[src/rtl/instr_fetch_unit.sv]
// Instruction-fetch stage: owns the PC, drives the program ROM, and buffers
// {PC, instruction} pairs in a small circular FIFO presented to decode.
module instr_fetch_unit #(
  parameter int              XLEN       = 32,
  parameter logic [XLEN-1:0] RESET_PC   = '0,
  parameter int              FIFO_DEPTH = 2,
  parameter int              ROM_DEPTH  = 2048
) (
  input  logic            clk,
  input  logic            IF_Rst,
  input  logic            Fetch_Enable,
  input  logic            Redirect_Valid,
  input  logic [XLEN-1:0] Redirect_PC,
  output logic [XLEN-1:0] Rom_Addr,
  output logic            Rom_En,
  input  logic [XLEN-1:0] Rom_Instr,
  output logic            IF_Valid,
  output logic [XLEN-1:0] IF_Instr,
  output logic [XLEN-1:0] IF_PC,
  input  logic            ID_Ready,
  output logic            Fetch_Fault
);

  localparam int PTR_W = $clog2(FIFO_DEPTH);
  localparam int CNT_W = PTR_W + 1;

  typedef enum logic [1:0] {
    ST_RUN   = 2'd0,
    ST_HOLD  = 2'd1,
    ST_FAULT = 2'd2
  } state_e;

  state_e            state_q, state_d;
  logic [XLEN-1:0]   pc_q, pc_d;
  logic [CNT_W-1:0]  count_q, count_d;
  logic [PTR_W-1:0]  rd_ptr_q, rd_ptr_d;
  logic [PTR_W-1:0]  wr_ptr_q, wr_ptr_d;

  logic [XLEN-1:0]   pc_mem    [FIFO_DEPTH];
  logic [XLEN-1:0]   instr_mem [FIFO_DEPTH];

  logic pop, space, fault_now, issue, fault_set, faulted;

  // Outputs are forced quiet while reset is held, regardless of stored state.
  assign faulted     = (state_q == ST_FAULT);
  assign IF_Valid    = !IF_Rst && (count_q != '0);
  assign IF_Instr    = IF_Rst ? '0 : instr_mem[rd_ptr_q];
  assign IF_PC       = IF_Rst ? '0 : pc_mem[rd_ptr_q];
  assign Fetch_Fault = !IF_Rst && faulted;
  assign Rom_Addr    = pc_q >> 2;
  assign Rom_En      = issue;

  assign pop       = IF_Valid && ID_Ready;
  assign space     = (count_q < CNT_W'(FIFO_DEPTH)) || pop;
  assign fault_now = (pc_q >> 2) >= XLEN'(ROM_DEPTH);
  assign issue     = !IF_Rst && Fetch_Enable && space && !faulted
                     && !fault_now && !Redirect_Valid;
  assign fault_set = Fetch_Enable && space && fault_now && !Redirect_Valid;

  always_comb begin
    // NOTE: every next-state signal gets a default first so no path leaves it
    // unassigned; otherwise synthesis infers a latch.
    pc_d     = pc_q;
    count_d  = count_q;
    rd_ptr_d = rd_ptr_q;
    wr_ptr_d = wr_ptr_q;
    state_d  = state_q;

    if (Redirect_Valid) begin
      // Redirect flushes the buffer and any pop in the same cycle is dropped.
      pc_d     = {Redirect_PC[XLEN-1:2], 2'b00};
      count_d  = '0;
      rd_ptr_d = '0;
      wr_ptr_d = '0;
      state_d  = ST_RUN;
    end else begin
      if (issue) begin
        pc_d     = pc_q + XLEN'(4);
        wr_ptr_d = wr_ptr_q + 1'b1;
      end
      if (pop) begin
        rd_ptr_d = rd_ptr_q + 1'b1;
      end
      case ({issue, pop})
        2'b10:   count_d = count_q + 1'b1;
        2'b01:   count_d = count_q - 1'b1;
        default: count_d = count_q;
      endcase

      if (fault_set || faulted) begin
        state_d = ST_FAULT;
      end else if (!space || !Fetch_Enable) begin
        state_d = ST_HOLD;
      end else begin
        state_d = ST_RUN;
      end
    end
  end

  always_ff @(posedge clk) begin
    // NOTE: sequential state uses non-blocking assignments so every register
    // samples the pre-edge values, independent of statement order.
    if (IF_Rst) begin
      pc_q     <= RESET_PC;
      count_q  <= '0;
      rd_ptr_q <= '0;
      wr_ptr_q <= '0;
      state_q  <= ST_RUN;
    end else begin
      pc_q     <= pc_d;
      count_q  <= count_d;
      rd_ptr_q <= rd_ptr_d;
      wr_ptr_q <= wr_ptr_d;
      state_q  <= state_d;
    end
  end

  // NOTE: the entry storage is deliberately not reset; the count and pointers
  // define which entries are meaningful, so clearing the array is wasted logic.
  always_ff @(posedge clk) begin
    if (issue) begin
      pc_mem[wr_ptr_q]    <= pc_q;
      instr_mem[wr_ptr_q] <= Rom_Instr;
    end
  end

endmodule

[config.mk]
export PLATFORM = asap7
export DESIGN_NAME = instr_fetch_unit
export DESIGN_NICKNAME = d
export VERILOG_FILES = /design/src/rtl/instr_fetch_unit.sv
export SDC_FILE = /design/constraint.sdc
export NUM_CORES = 1
export LEC_CHECK = 0
export ABC_AREA = 1
export BUFFER_PORTS_ARGS = -buffer_cell BUFx2_ASAP7_75t_R
export CORE_ASPECT_RATIO = 1.25
export CORE_UTILIZATION = 50
export CORNER = BC
export DETAILED_ROUTE_END_ITERATION = 8
export HOLD_SLACK_MARGIN = 12.0
export PLACE_DENSITY_LB_ADDON = 0.2
export SLEW_MARGIN = 20
export SYNTH_ARGS = -nofsm -noshare
export SYNTH_HDL_FRONTEND = slang
export SYNTH_SLANG_ARGS = --single-unit
[constraint.sdc]
# times in ps, capacitances in fF
create_clock -name clk -period 230 [get_ports clk]
set_clock_uncertainty 10 [all_clocks]
set_input_delay 23 -clock clk [delete_from_list [all_inputs] [get_ports clk]]
set_output_delay 23 -clock clk [all_outputs]
set_load 5 [all_outputs]
# Word-level counts from Yosys, hierarchy flattened

Memory sizes are Yosys's and may differ from the RTL's. A register that Yosys moved wholly into a read port is not among the register bits.
Cells that the tools add are included.

Flip-flop bits (word level): 38
Logic and storage cells: 57
Bits in writable memories: 128
Memories kept: 2

Memories:

| name      | words | bits a word | rd ports | clocked after memory_dff | wr ports | RTL line | text |
|---|---|---|---|---|---|---|---|
| instr_mem | 2     | 32          | 1        | 1                        | 1        | 40       | `logic [XLEN-1:0] instr_mem [FIFO_DEPTH];` |
| pc_mem    | 2     | 32          | 1        | 1                        | 1        | 39       | `logic [XLEN-1:0] pc_mem [FIFO_DEPTH];` |

Reductions and logical operators: 25
Multiplexer cells: 13
Order comparisons: 2
Eq/ne operators: 3
Add/subtract/negate cells: 5

Operator list:

| cell                                                                     | number |
|---|---|
| 32-bit two-way mux                                                       | 4 |
| 32-bit by 3-bit adder with 32-bit output (second input constant)         | 1 |
| 30-bit by 12-bit >= comparator with 1-bit output (second input constant) | 1 |
| 1-bit logical AND                                                        | 11 |
| 1-bit two-way mux                                                        | 7 |
| 1-bit logical NOT                                                        | 6 |
| 2-bit nonzero test                                                       | 3 |
| 2-bit == test (second input constant)                                    | 2 |
| 2-bit one-hot mux with 2 select lines                                    | 1 |
| 1-bit logical OR                                                         | 3 |
| 3-bit OR reduction                                                       | 1 |
| 1-bit adder (second input constant)                                      | 2 |
| 2-bit by 1-bit adder with 2-bit output (second input constant)           | 1 |
| 2-bit by 1-bit == test with 1-bit output (second input constant)         | 1 |
| 2-bit < comparator (second input constant)                               | 1 |
| 2-bit two-way mux                                                        | 1 |
| 2-bit OR reduction                                                       | 1 |
| 2-bit by 1-bit subtractor with 2-bit output (second input constant)      | 1 |

# Logic depth before layout (Yosys ltp)

Gate-level depths: netlist of run 1.

Depth after elaboration: 10
Gate-level depth with buffers: 10
Gate-level depth less buffers: 9

# Worst setup path before layout of run 1

OpenSTA, ideal clock, no wires.

Path type: reg-to-reg
Start point: reg pc_q[26]
End point: mem pc_mem[1][24]
Path slack: -5.0 ps
Arrival time: 210.0 ps
Path buffers: 2
Stages on the path, launching flop included: 10
Clock period less this slack: 235.0 ps
Data required time: 205.0 ps
Path through: DFFHQNx1 > INVx1 > NOR2x1 > NAND3x1 > NOR2x1 > NAND2x2 > OR2x2 > BUFx6f > BUFx2 > AND2x2

Word-level cells in the longest chain between the ends: 6

RTL lines:

| element                                          | RTL line | text |
|---|---|---|
| start, declared                                  | 34       | `logic [XLEN-1:0] pc_q, pc_d;` |
| start signal, assigned                           | 110      | `pc_q <= pc_d;` |
| 30-bit by 12-bit >= comparator with 1-bit output | 55       | `assign fault_now = (pc_q >> 2) >= XLEN'(ROM_DEPTH);` |
| 1-bit logical NOT                                | 57       | `&& !fault_now && !Redirect_Valid;` |
| 1-bit logical AND (2 in a row)                   | 57       |  |
| 1-bit two-way mux                                | 121      | `if (issue) begin` |
| 1-bit two-way mux (implied by the code)          | 122      | `pc_mem[wr_ptr_q] <= pc_q;` |
| end, declared                                    | 39       |  |

Every way passes these cells.

# Worst setup path in the final report of run 1

Start point: in IF_Rst
End point: out IF_PC[31]

Word-level cells in the longest chain between the ends: 1

RTL lines:

| element            | RTL line | text |
|---|---|---|
| start, declared    | 10       | `input logic IF_Rst,` |
| 32-bit two-way mux | 48       | `assign IF_PC = IF_Rst ? '0 : pc_mem[rd_ptr_q];` |
| end, declared      | 19       | `output logic [XLEN-1:0] IF_PC,` |

Every way passes these cells.

==> flow_summary_export.csv, run 1 <==
group,metric,value,unit
synthesis,synth_top_area_cell,"DFFHQNx1",
die,rows,61,
drt,drt_iter0_drc,187,
timing,tns,-687,ps
synthesis,synth_area_leaders,"DFFHQNx1 (42%), NAND2x1 (12%), OAI21x1 (10%)",
pwr,power.density,21200,mW/mm²
critical_path,crit_fanout,34,
die,ios,168,
synthesis,yosys-top-cells-count,"DFFHQNx1 (161), NAND2x1 (149), INVx1 (136), OAI21x1 (95), OA211x2 (62)",
placed_design,post-place-cells,1160,
final_layout,fill_cells,945,
synthesis,synth_area_per_cell,0.126,µm²
synthesis,synth-compound-area-share,26.7,%
synthesis,synth-main-ff-cell,"DFFHQNx1",
global_route,grt_pass1_wl,4.06,mm
timing,slew_viol_final,0,
synthesis,yosysUniqueCellTypes,27,
global_route,grt_pass1_vias,8952,
critical_path,worstPathCellList,"BUFx2 > BUFx2 > BUFx2 > BUFx2 > BUFx3 > INVx1 > BUFx3 > OA211x2 > BUFx6f",
pwr,total_power,3520,µW
critical_path,startpoint_type,"input pin",
die,start_util,50.9,%
final_layout,fin_cells,1519,
drt,wirelength,2.72,mm
drt,ant_nets,0,
drt,drc,0,
critical_path,cpMostUsedCell,"BUFx2",
critical_path,slowest_stage,"OA211x2",
placed_design,place.gp.congestion,0.535,
clock_tree,clock_tree.buffer_depth,2,
timing,worst_slew_margin_rel,60.1,%
synthesis,synth.most_common_cell,"DFFHQNx1",
clock_tree,insertion_delay,64,ps
critical_path,path_buf_inv,8,
synthesis,syn_area,111,µm²
clock_tree,cts_tree,"built",
clock_tree,clk_pin_slew_worst_paths,12,ps
timing,layout_setup_ws,-18.3,ps
global_route,overflow,0,
drt,drt-pass1-iter-count,4,
timing,tightest_slew,128,ps
drt,viasPerCell,6.20,
drt,routedWlPerCell,1.79,µm
final_layout,drive_above_1_share,51.5,%
clock_tree,cts_made_buffers,17,
die,die_w,15.3,µm
synthesis,synth_xor_area_share,1.15,%
synthesis,synth_comb_area_leader,"compound AO/OA/AOI/OAI gates",
final_layout,finalNetCount,1453,
timing,max_freq,4030,MHz
die,die_area,287,µm²
pwr,ir_worst_vdd,0.00918,V
clock_tree,cts_sinks,161,
synthesis,synth_warnings,1,
die,fp.dieH,18.7,µm
placed_design,dp_hpwl,1.44,mm
final_layout,num_antenna_cells,0,
status,violations,"setup timing",
synthesis,synth_fa_ha_area_share,0,%
critical_path,critical_path_class,"input pin to output pin",
global_route,globalRoutem3Util,24.1,%
timing,setup_viol,63,
final_layout,area_delta_synth_final,49.1,%
die,core,219,µm²
critical_path,critPathTopFamily,"buffers and inverters",
synthesis,ys_ff_latch,161,
placed_design,port_buffers,161,
pwr,p_leak,0.117,µW
worst_hold_path,hold_class,"input pin to flop",
synthesis,synthSimpleGateAreaFrac,19.3,%
global_route,use_m4,3.92,%
global_route,use_m2,21.4,%
critical_path,end_kind,"output pin",
flow_run,max-cap-violations,0,
status,status,"finished with violations",
global_route,grt_busiest_layer,"M3",
synthesis,ys_seq_area_share,42.2,%
synthesis,async_flop_share,0,%
critical_path,critical_path_required,197,ps
critical_path,arrival,215,ps
synthesis,synthCells,882,
timing,final_hold_viol_count,0,
global_route,grt_usage,10.9,%
timing,rsz0062_at_grt,"yes",
critical_path,max_stage_delay,45,ps
clock_tree,htree_levels,4,
global_route,grt_max_degree,65,
timing,final.min_clock_period,248,ps
clock_tree,cts_root_buffer,"BUFx4",
drt,vias,9419,
timing,min_period_over_period,108,%
synthesis,netlist.area_leader.share,42.2,%
[routing by layer]
metal  wire length, µm  share of wire [%]  vias to the layer above
M1                   -                  -                     3795
M2                 910                 34                     4978
M3                1460                 54                      532
M4                 239                8.8                      114
M5                 105                3.9                        0
M6                   0                  0                        0
M7                   0                  0                        -
[path summary, 6_finish.rpt]
path	end	start	slack, ps	depth (start not counted)
max	IF_PC[31]	IF_Rst	-18	9
min	count_q[0]	ID_Ready	14	7
max reg2reg	instr_mem[1][19]	pc_q[24]	2	10
min reg2reg	pc_mem[0][26]	pc_mem[0][26]	25	1
[report_power, final]
group	internal (µW)	switching, µW	leakage, µW	total, µW
clock network	687	460	0.00590	1150
registers	1280	102	0.0248	1380
logic	553	439	0.0866	992
[registers in the layout, summed over array words and instances, names as in the netlist, named ones only]
signal / count
count_q: 2
instr_mem: 64
pc_mem: 60
pc_q: 30
rd_ptr_q: 1
state_q: 2
wr_ptr_q: 1
[kinds of logic after synthesis]
| logic type | after synthesis |
|---|---|
| AOI/OAI and AO/OA | 267 |
| and+or+nand+nor | 238 |
| buffers and inverters | 207 |
| DFF | 161 |
| xor gates and xnor gates | 8 |
| other | 1 |
[through the flow]
step	setup slack (ps)	util, %	hold WS [ps]	instance area (µm²)
after global routing	-24.8	75.9	15.3	166
final	-18.3	75.9	13.8	166
after global placement	2.13	58.2	25.0	127
after floorplan	-3.74	-	16.1	112
after detailed placement	2.07	58.2	25.3	127
after CTS	-20.3	73.1	-36.6	160
[final cells by class]
type,instances,area (µm²),share of cell area [%]
timing repair inverter,1,0.0583,0.0351
multi-input combinational,514,52.9,31.9
tap,122,3.56,2.14
clock inverter,8,1.31,0.790
inverter,138,6.12,3.69
clock buffer,24,5.34,3.21
sequential,161,47.0,28.3
timing repair buffer,547,49.6,29.9
tie,4,0.175,0.105
[worst reg2reg max path, stage by stage, from the launching register on]
cell      delay, ps
DFFHQNx1         41
NAND2x1          15
NOR2x1           12
NAND3x1          16
NOR2x1           16
NAND2x2          14
BUFx3            22
OR2x6            25
BUFx6f           21
NAND2x1          15
OAI21x1           8
[layout by cell type (no fill, tap or decap), drive strengths merged]
| cell type | count |
|---|---|
| OAI21 | 95 |
| AND2 | 39 |
| OA21 | 18 |
| AOI22 | 6 |
| CKINVDC | 2 |
| NOR2 | 38 |
| TIELO | 4 |
| OA211 | 62 |
| XOR2 | 8 |
| NAND3 | 4 |
| OR2 | 2 |
| AOI21 | 40 |
| AO21 | 46 |
| DFFHQN | 161 |
| OR4 | 1 |
| AND3 | 2 |
| AND4 | 1 |
| NAND2 | 151 |
| NOR3 | 1 |
| BUF | 571 |
| INV | 145 |
[repair_timing]
item,CTS,global route
setup endpoints to repair,58,164
gates resized for setup,223,27
gates cloned,10,3
setup buffers,9,4
pin swaps,5,7
hold buffers,244,57
endpoints found under the hold margin,101,35
(Power assumes the default switching activity.)
==> inputs of run 2 (changes only) <==
- GPL_TIMING_DRIVEN: unset -> 0
==> run 2 against run 1 <==
  * The run still ends with setup timing unresolved
  * Global-route usage rose by 0.20 points
  * Routed wire length rose by 2.2%
  * Maximum frequency rose by 1.1%
  * Core utilization rose by 1.1 points
  * First-iteration DRC count rose by 3.7%
  * Flip-flop and latch count did not move
==> flow_summary_export.csv, run 2 (synthesized netlist as in run 1, its figures left out) <==
group,metric,value,unit
pwr,p_switching,997,µW
clock_tree,clk_pin_slew_worst_paths,13,ps
pwr,power.density,20600,mW/mm²
final_layout,finalNetCount,1485,
worst_hold_path,hold_depth,7,
placed_design,post-place-cells,1166,
timing,rsz0062_at_grt,"yes",
die,start_util,50.9,%
drt,drc,0,
critical_path,crit_fanout,2,
flow_run,max-cap-violations,0,
final_layout,num_antenna_cells,0,
clock_tree,cts_tree,"built",
final_layout,fill_cells,952,
global_route,grt_pass1_vias,8811,
die,die_area,287,µm²
final_layout,fin_cells,1551,
die,rows,61,
global_route,grt_max_degree,17,
timing,tightest_slew,64.9,ps
critical_path,critical_path_required,197,ps
pwr,ir_worst_vdd,0.00815,V
drt,drt_iter0_drc,194,
critical_path,startpoint_type,"flop",
critical_path,reg2reg_depth,11,
worst_hold_path,min_to,"pc_q[13]",
placed_design,dpl_cell_area,127,µm²
timing,final.min_clock_period,246,ps
final_layout,largest_register,"instr_mem",
die,die_w,15.3,µm
timing,whs,14.8,ps
timing,final_hold_viol_count,0,
final_layout,area_delta_synth_final,51.4,%
drt,wirelength,2.78,mm
status,violations,"setup timing",
status,status,"finished with violations",
drt,vias,9450,
critical_path,arrival,213,ps
clock_tree,cts_root_buffer,"BUFx4",
final_layout,largest_reg_flops,64,
critical_path,r2r_slack,-5,ps
die,core,219,µm²
final_layout,drive_above_1_share,52.6,%
worst_hold_path,hold_path.startpoint,"Redirect_PC[13]",
final_layout,finish.utilization,77.0,%
global_route,overflow,0,
drt,drt-pass1-iter-count,3,
final_layout,design_area,169,µm²
timing,max_freq,4070,MHz
critical_path,crit-reg2reg-launch,"pc_q[16]",
drt,ant_nets,0,
final_layout,final_common_cell,"BUFx2",
critical_path,end_kind,"output pin",
pwr,p_leak,0.122,µW
die,fp.dieH,18.7,µm
pwr,swShare,28.7,%
pwr,p_int,2480,µW
drt,routedWlPerCell,1.79,µm
drt,viasPerCell,6.09,
clock_tree,clock_tree.buffer_depth,2,
placed_design,dp_hpwl,1.61,mm
final_layout,mostFrequentLayoutCells,"BUFx2 (433), DFFHQNx1 (158), NAND2x1 (148)",
worst_hold_path,hold_class,"input pin to flop",
timing,setup_viol,94,
final_layout,reg_top3,"instr_mem: 64 flops, pc_mem: 60 flops, pc_q: 30 flops",
clock_tree,cts_sinks,161,
timing,min_period_over_period,107,%
pwr,seq_power_share,39.7,%
global_route,grt_pass1_wl,4.08,mm
critical_path,reg2reg_to,"instr_mem[1][29]",
clock_tree,insertion_delay,64,ps
clock_tree,cts_made_buffers,17,
pwr,total_power,3470,µW
clock_tree,htree_levels,4,
placed_design,port_buffers,159,
timing,slew_viol_final,0,
global_route,grt_usage,11.1,%
die,ios,168,
pwr,pwr-share-comb,28.6,%
timing,layout_setup_ws,-15.6,ps
pwr,clockPowerShare,31.8,%
placed_design,place.gp.congestion,0.546,
timing,worst_slew_margin_rel,79.7,%
critical_path,critical_path_class,"flop to output pin",
[run 2: layout make-up]
type                            instances  area, µm²  area share, %
Buffer                                 68       8.18           4.85
Clock buffer                           23       5.03           2.98
Clock inverter                          9       1.36          0.805
Inverter                              138       6.11           3.62
Multi-Input combinational cell        513       52.6           31.2
Sequential cell                       161       47.0           27.9
Tap cell                              122       3.56           2.11
Tie cell                                4      0.175          0.104
Timing Repair Buffer                  513       44.6           26.4
[run 2: worst max path at each step]
stage / from / to / slack [ps] / cells after the start
after global placement: pc_q[13] / Rom_En / -24 / 8
after floorplan: count_q[1] / instr_mem[1][0] / -4 / 9
after CTS: pc_q[21] / Rom_En / -19 / 8
after detailed placement: pc_q[13] / Rom_En / -25 / 8
after global routing: pc_q[24] / Rom_En / -24 / 8
final: pc_q[16] / Rom_En / -16 / 8
[run 2: per-layer routing]
layer  up-vias  routed length [µm]  part of all wire [%]  global-route usage, %
M5           0                  95                   3.4                   2.86
M6           0                   0                     0                      0
M1        3858                   -                     -                      -
M7           -                   0                     0                      0
M4          97                 237                   8.5                   3.93
M3         500                1520                    55                   24.8
M2        4995                 920                    33                   22.1
[run 2: per-stage QoR]
stage	TNS (ps)	worst slack [ps]
finish	-575	-15.6
global route	-1460	-23.5
CTS	-202	-19.0
detailed placement	-1063	-25.0
global placement	-964	-24.2
floorplan	-124	-3.74
[run 2: power by group through the flow]
| stage | sequential, µW | combinational, µW | clock (µW) |
|---|---|---|---|
| after floorplan | 1410 | 574 | 0 |
| after global placement | 1420 | 727 | 0 |
| after detailed placement | 1420 | 731 | 0 |
| after CTS | 1380 | 935 | 1110 |
| after global routing | 1390 | 1030 | 1140 |
| final | 1380 | 992 | 1100 |
[run 2: repair_timing]
action | CTS | global route
pin swaps | 9 | 22
cloned | 4 | 9
hold buffers | 248 | 56
hold endpoints to repair | 101 | 33
setup endpoints to repair | 183 | 170
setup buffers | 30 | 9
resized for setup | 231 | 65
[run 2: critical path, cell delays in order, from the launching register on]
cell and delay, ps:
DFFHQNx1 40, NAND2x1 14, NOR2x1 15, NAND3x1 15, NOR2x1 15, NAND2x2 14, INVx4 7, BUFx6f 13
BUFx6f 13
==> inputs of run 3 (changes only) <==
- ABC_AREA: 1 -> 0
- CTS_CLUSTER_DIAMETER: unset -> 10
==> run 3 against run 2 <==
  * Worst hold slack worse by 1.8 ps
  * Clock-buffer cell count down 4
  * The run still ends with setup timing unresolved
  * Sequential share of layout area up 1.5 points
  * Core utilization increased by 1.0 points
  * Combinational power decreased by 23%
  * Critical path type is now flop to flop
  * Largest cell class is now multi-input gates
==> flow_summary_export.csv, run 3 <==
group,metric,value,unit
placed_design,place.gp.congestion,0.557,
die,ios,168,
final_layout,largest_reg_flops,64,
final_layout,num_antenna_cells,0,
die,die_w,14.9,µm
final_layout,largest_register,"instr_mem",
timing,max_freq,4070,MHz
synthesis,yosys-top-cells-count,"DFFHQNx1 (161), INVx1 (104), NAND2x1 (104), OA21x2 (85), OA211x2 (69)",
timing,rsz0062_at_grt,"yes",
final_layout,reg_top3,"instr_mem: 64 flops, pc_mem: 60 flops, pc_q: 30 flops",
status,violations,"setup timing",
critical_path,r2r_slack,-16,ps
worst_hold_path,min_to,"pc_q[8]",
final_layout,fin_cells,1411,
worst_hold_path,hold_path.startpoint,"Redirect_PC[8]",
drt,drc,0,
critical_path,reg2reg_to,"instr_mem[0][16]",
synthesis,synth_area_per_cell,0.129,µm²
final_layout,drive_above_1_share,60.9,%
global_route,grt_max_degree,17,
critical_path,startpoint_type,"flop",
placed_design,port_buffers,159,
die,die_area,271,µm²
timing,setup_viol,174,
final_layout,finalNetCount,1349,
timing,layout_setup_ws,-15.9,ps
timing,worst_slew_margin_rel,73.0,%
timing,tns,-1243,ps
synthesis,synth.most_common_cell,"DFFHQNx1",
final_layout,fill_cells,884,
synthesis,yosysUniqueCellTypes,30,
global_route,grt_pass1_wl,4.10,mm
placed_design,dp_hpwl,1.59,mm
clock_tree,cts_root_buffer,"BUFx4",
synthesis,async_flop_share,0,%
synthesis,synth-main-ff-cell,"DFFHQNx1",
drt,vias,9039,
flow_run,max-cap-violations,0,
synthesis,synth_area_leaders,"DFFHQNx1 (45%), NAND2x1 (8.7%), OA21x2 (8.3%)",
final_layout,area_delta_synth_final,53.2,%
global_route,grt_pass1_vias,8464,
status,status,"finished with violations",
clock_tree,htree_levels,4,
critical_path,critical_path_required,275,ps
placed_design,post-place-cells,1090,
clock_tree,cts_sinks,161,
global_route,grt_usage,11.7,%
synthesis,syn_area,104,µm²
die,fp.dieH,18.1,µm
critical_path,crit_fanout,8,
drt,routedWlPerCell,1.98,µm
drt,viasPerCell,6.41,
final_layout,mostFrequentLayoutCells,"BUFx2 (372), DFFHQNx1 (160), INVx1 (102)",
synthesis,synth_warnings,1,
drt,ant_nets,0,
worst_hold_path,hold_depth,7,
die,rows,59,
timing,final.min_clock_period,246,ps
pwr,ir_worst_vdd,0.00766,V
clock_tree,insertion_delay,63,ps
synthesis,synth_top_area_cell,"DFFHQNx1",
critical_path,crit-reg2reg-launch,"pc_q[15]",
timing,slew_viol_final,0,
die,core,205,µm²
drt,wirelength,2.79,mm
timing,min_period_over_period,107,%
placed_design,dpl_worst_slack,-11.4,ps
die,start_util,50.9,%
clock_tree,clk_pin_slew_worst_paths,14,ps
critical_path,reg2reg_depth,10,
timing,tightest_slew,86.5,ps
clock_tree,cts_tree,"built",
synthesis,ys_ff_latch,161,
timing,final_hold_viol_count,0,
critical_path,arrival,291,ps
drt,drt_iter0_drc,160,
global_route,overflow,0,
critical_path,end_kind,"flop",
synthesis,netlist.area_leader.share,45.0,%
synthesis,ys_seq_area_share,45.0,%
pwr,power.density,19500,mW/mm²
pwr,p_leak,0.124,µW
worst_hold_path,hold_class,"input pin to flop",
final_layout,final_common_cell,"BUFx2",
synthesis,synthCells,810,
clock_tree,clock_tree.buffer_depth,2,
clock_tree,cts_made_buffers,17,
critical_path,critical_path_class,"flop to flop",
drt,drt-pass1-iter-count,6,
final_layout,finish.utilization,78.1,%
## run 3: changes by cell type in the layout (fill, tap and decap cells not counted), moves of 8 or more
cell     before  now
OAI21x1      95    1
BUFx2       433  372
BUFx3        43   19
NAND2x1     148  100
AND2x4        0   16
OA21x2       18   85
OR3x1         0    8
XOR2x2        8    0
NOR2x1       37   24
INVx1       135  102
AOI21x1      40   14
AND3x1        2   18
AO21x1       46   65
## run 3: timing repair
item                                   in CTS  in global routing
setup endpoints to repair                 168                188
setup buffers                              10                  9
hold buffers                              230                 23
cloned                                     10                 12
endpoints found under the hold margin     101                 17
gates resized for setup                   211                143
pin swaps                                  36                 27
## run 3: logic make-up (layout without fill, tap and decap cells)
| kind of cell | count (synthesis) | count (layout) | synth area share (%) |
|---|---|---|---|
| simple gates | 231 | 233 | 20.0 |
| xor+xnor | 6 | 6 | 0.923 |
| flops | 161 | 161 | 45.0 |
| other cells | 1 | 4 | 0.0419 |
| buf+inv | 168 | 646 | 9.77 |
| compound gates | 243 | 243 | 24.3 |
## run 3: metal layers
metal	vias to the layer above	global-route usage, %	wire, µm
M1	3581	-	-
M2	4792	23.6	959
M3	557	26.4	1500
M4	109	3.87	248
M5	0	2.94	86
M6	0	0	0
M7	-	0	0
## run 3: layout make-up
cell class	instances	area (µm²)	share of cell area (%)
multi-input combinational	482	49.0	30.7
sequential	161	47.0	29.4
timing repair buffer	450	40.7	25.5
buffer	60	8.24	5.16
inverter	104	4.62	2.89
clock buffer	19	4.24	2.66
tap	118	3.44	2.15
clock inverter	13	2.38	1.49
tie	4	0.175	0.109
## run 3: power by group
group | leakage, µW | total (µW) | switching, µW | internal, µW
clock | 0.00519 | 1050 | 476 | 570
combinational | 0.0944 | 767 | 319 | 448
sequential | 0.0244 | 1310 | 86.6 | 1220
## run 3: through the flow
step	total power (µW)	instance area, µm²	hold slack [ps]
after detailed placement	1900	119	26.9
after global placement	1890	119	26.7
final	3120	160	13.0
after global routing	3190	160	12.0
after CTS	3060	151	-23.2
after floorplan	1750	104	18.6
## run 3: worst max path at each step
stage	slack [ps]	cells after the start	start	to
after detailed placement	-11	7	pc_q[27]	pc_mem[1][7]
after global routing	-20	10	pc_q[26]	instr_mem[0][16]
after floorplan	3	8	pc_q[28]	instr_mem[0][23]
after global placement	-10	7	pc_q[16]	pc_mem[1][6]
final	-16	10	pc_q[15]	instr_mem[0][16]
after CTS	-12	6	pc_q[31]	Rom_En
## run 3: worst max-delay path: stages (launching register included)
cell	delay, ps
DFFHQNx1	40
AND4x1	25
AND5x2	25
BUFx3	15
AND5x2	32
BUFx6f	16
NAND2x2	7
BUFx6f	19
BUFx12f	17
NAND2x1	9
OA21x2	17
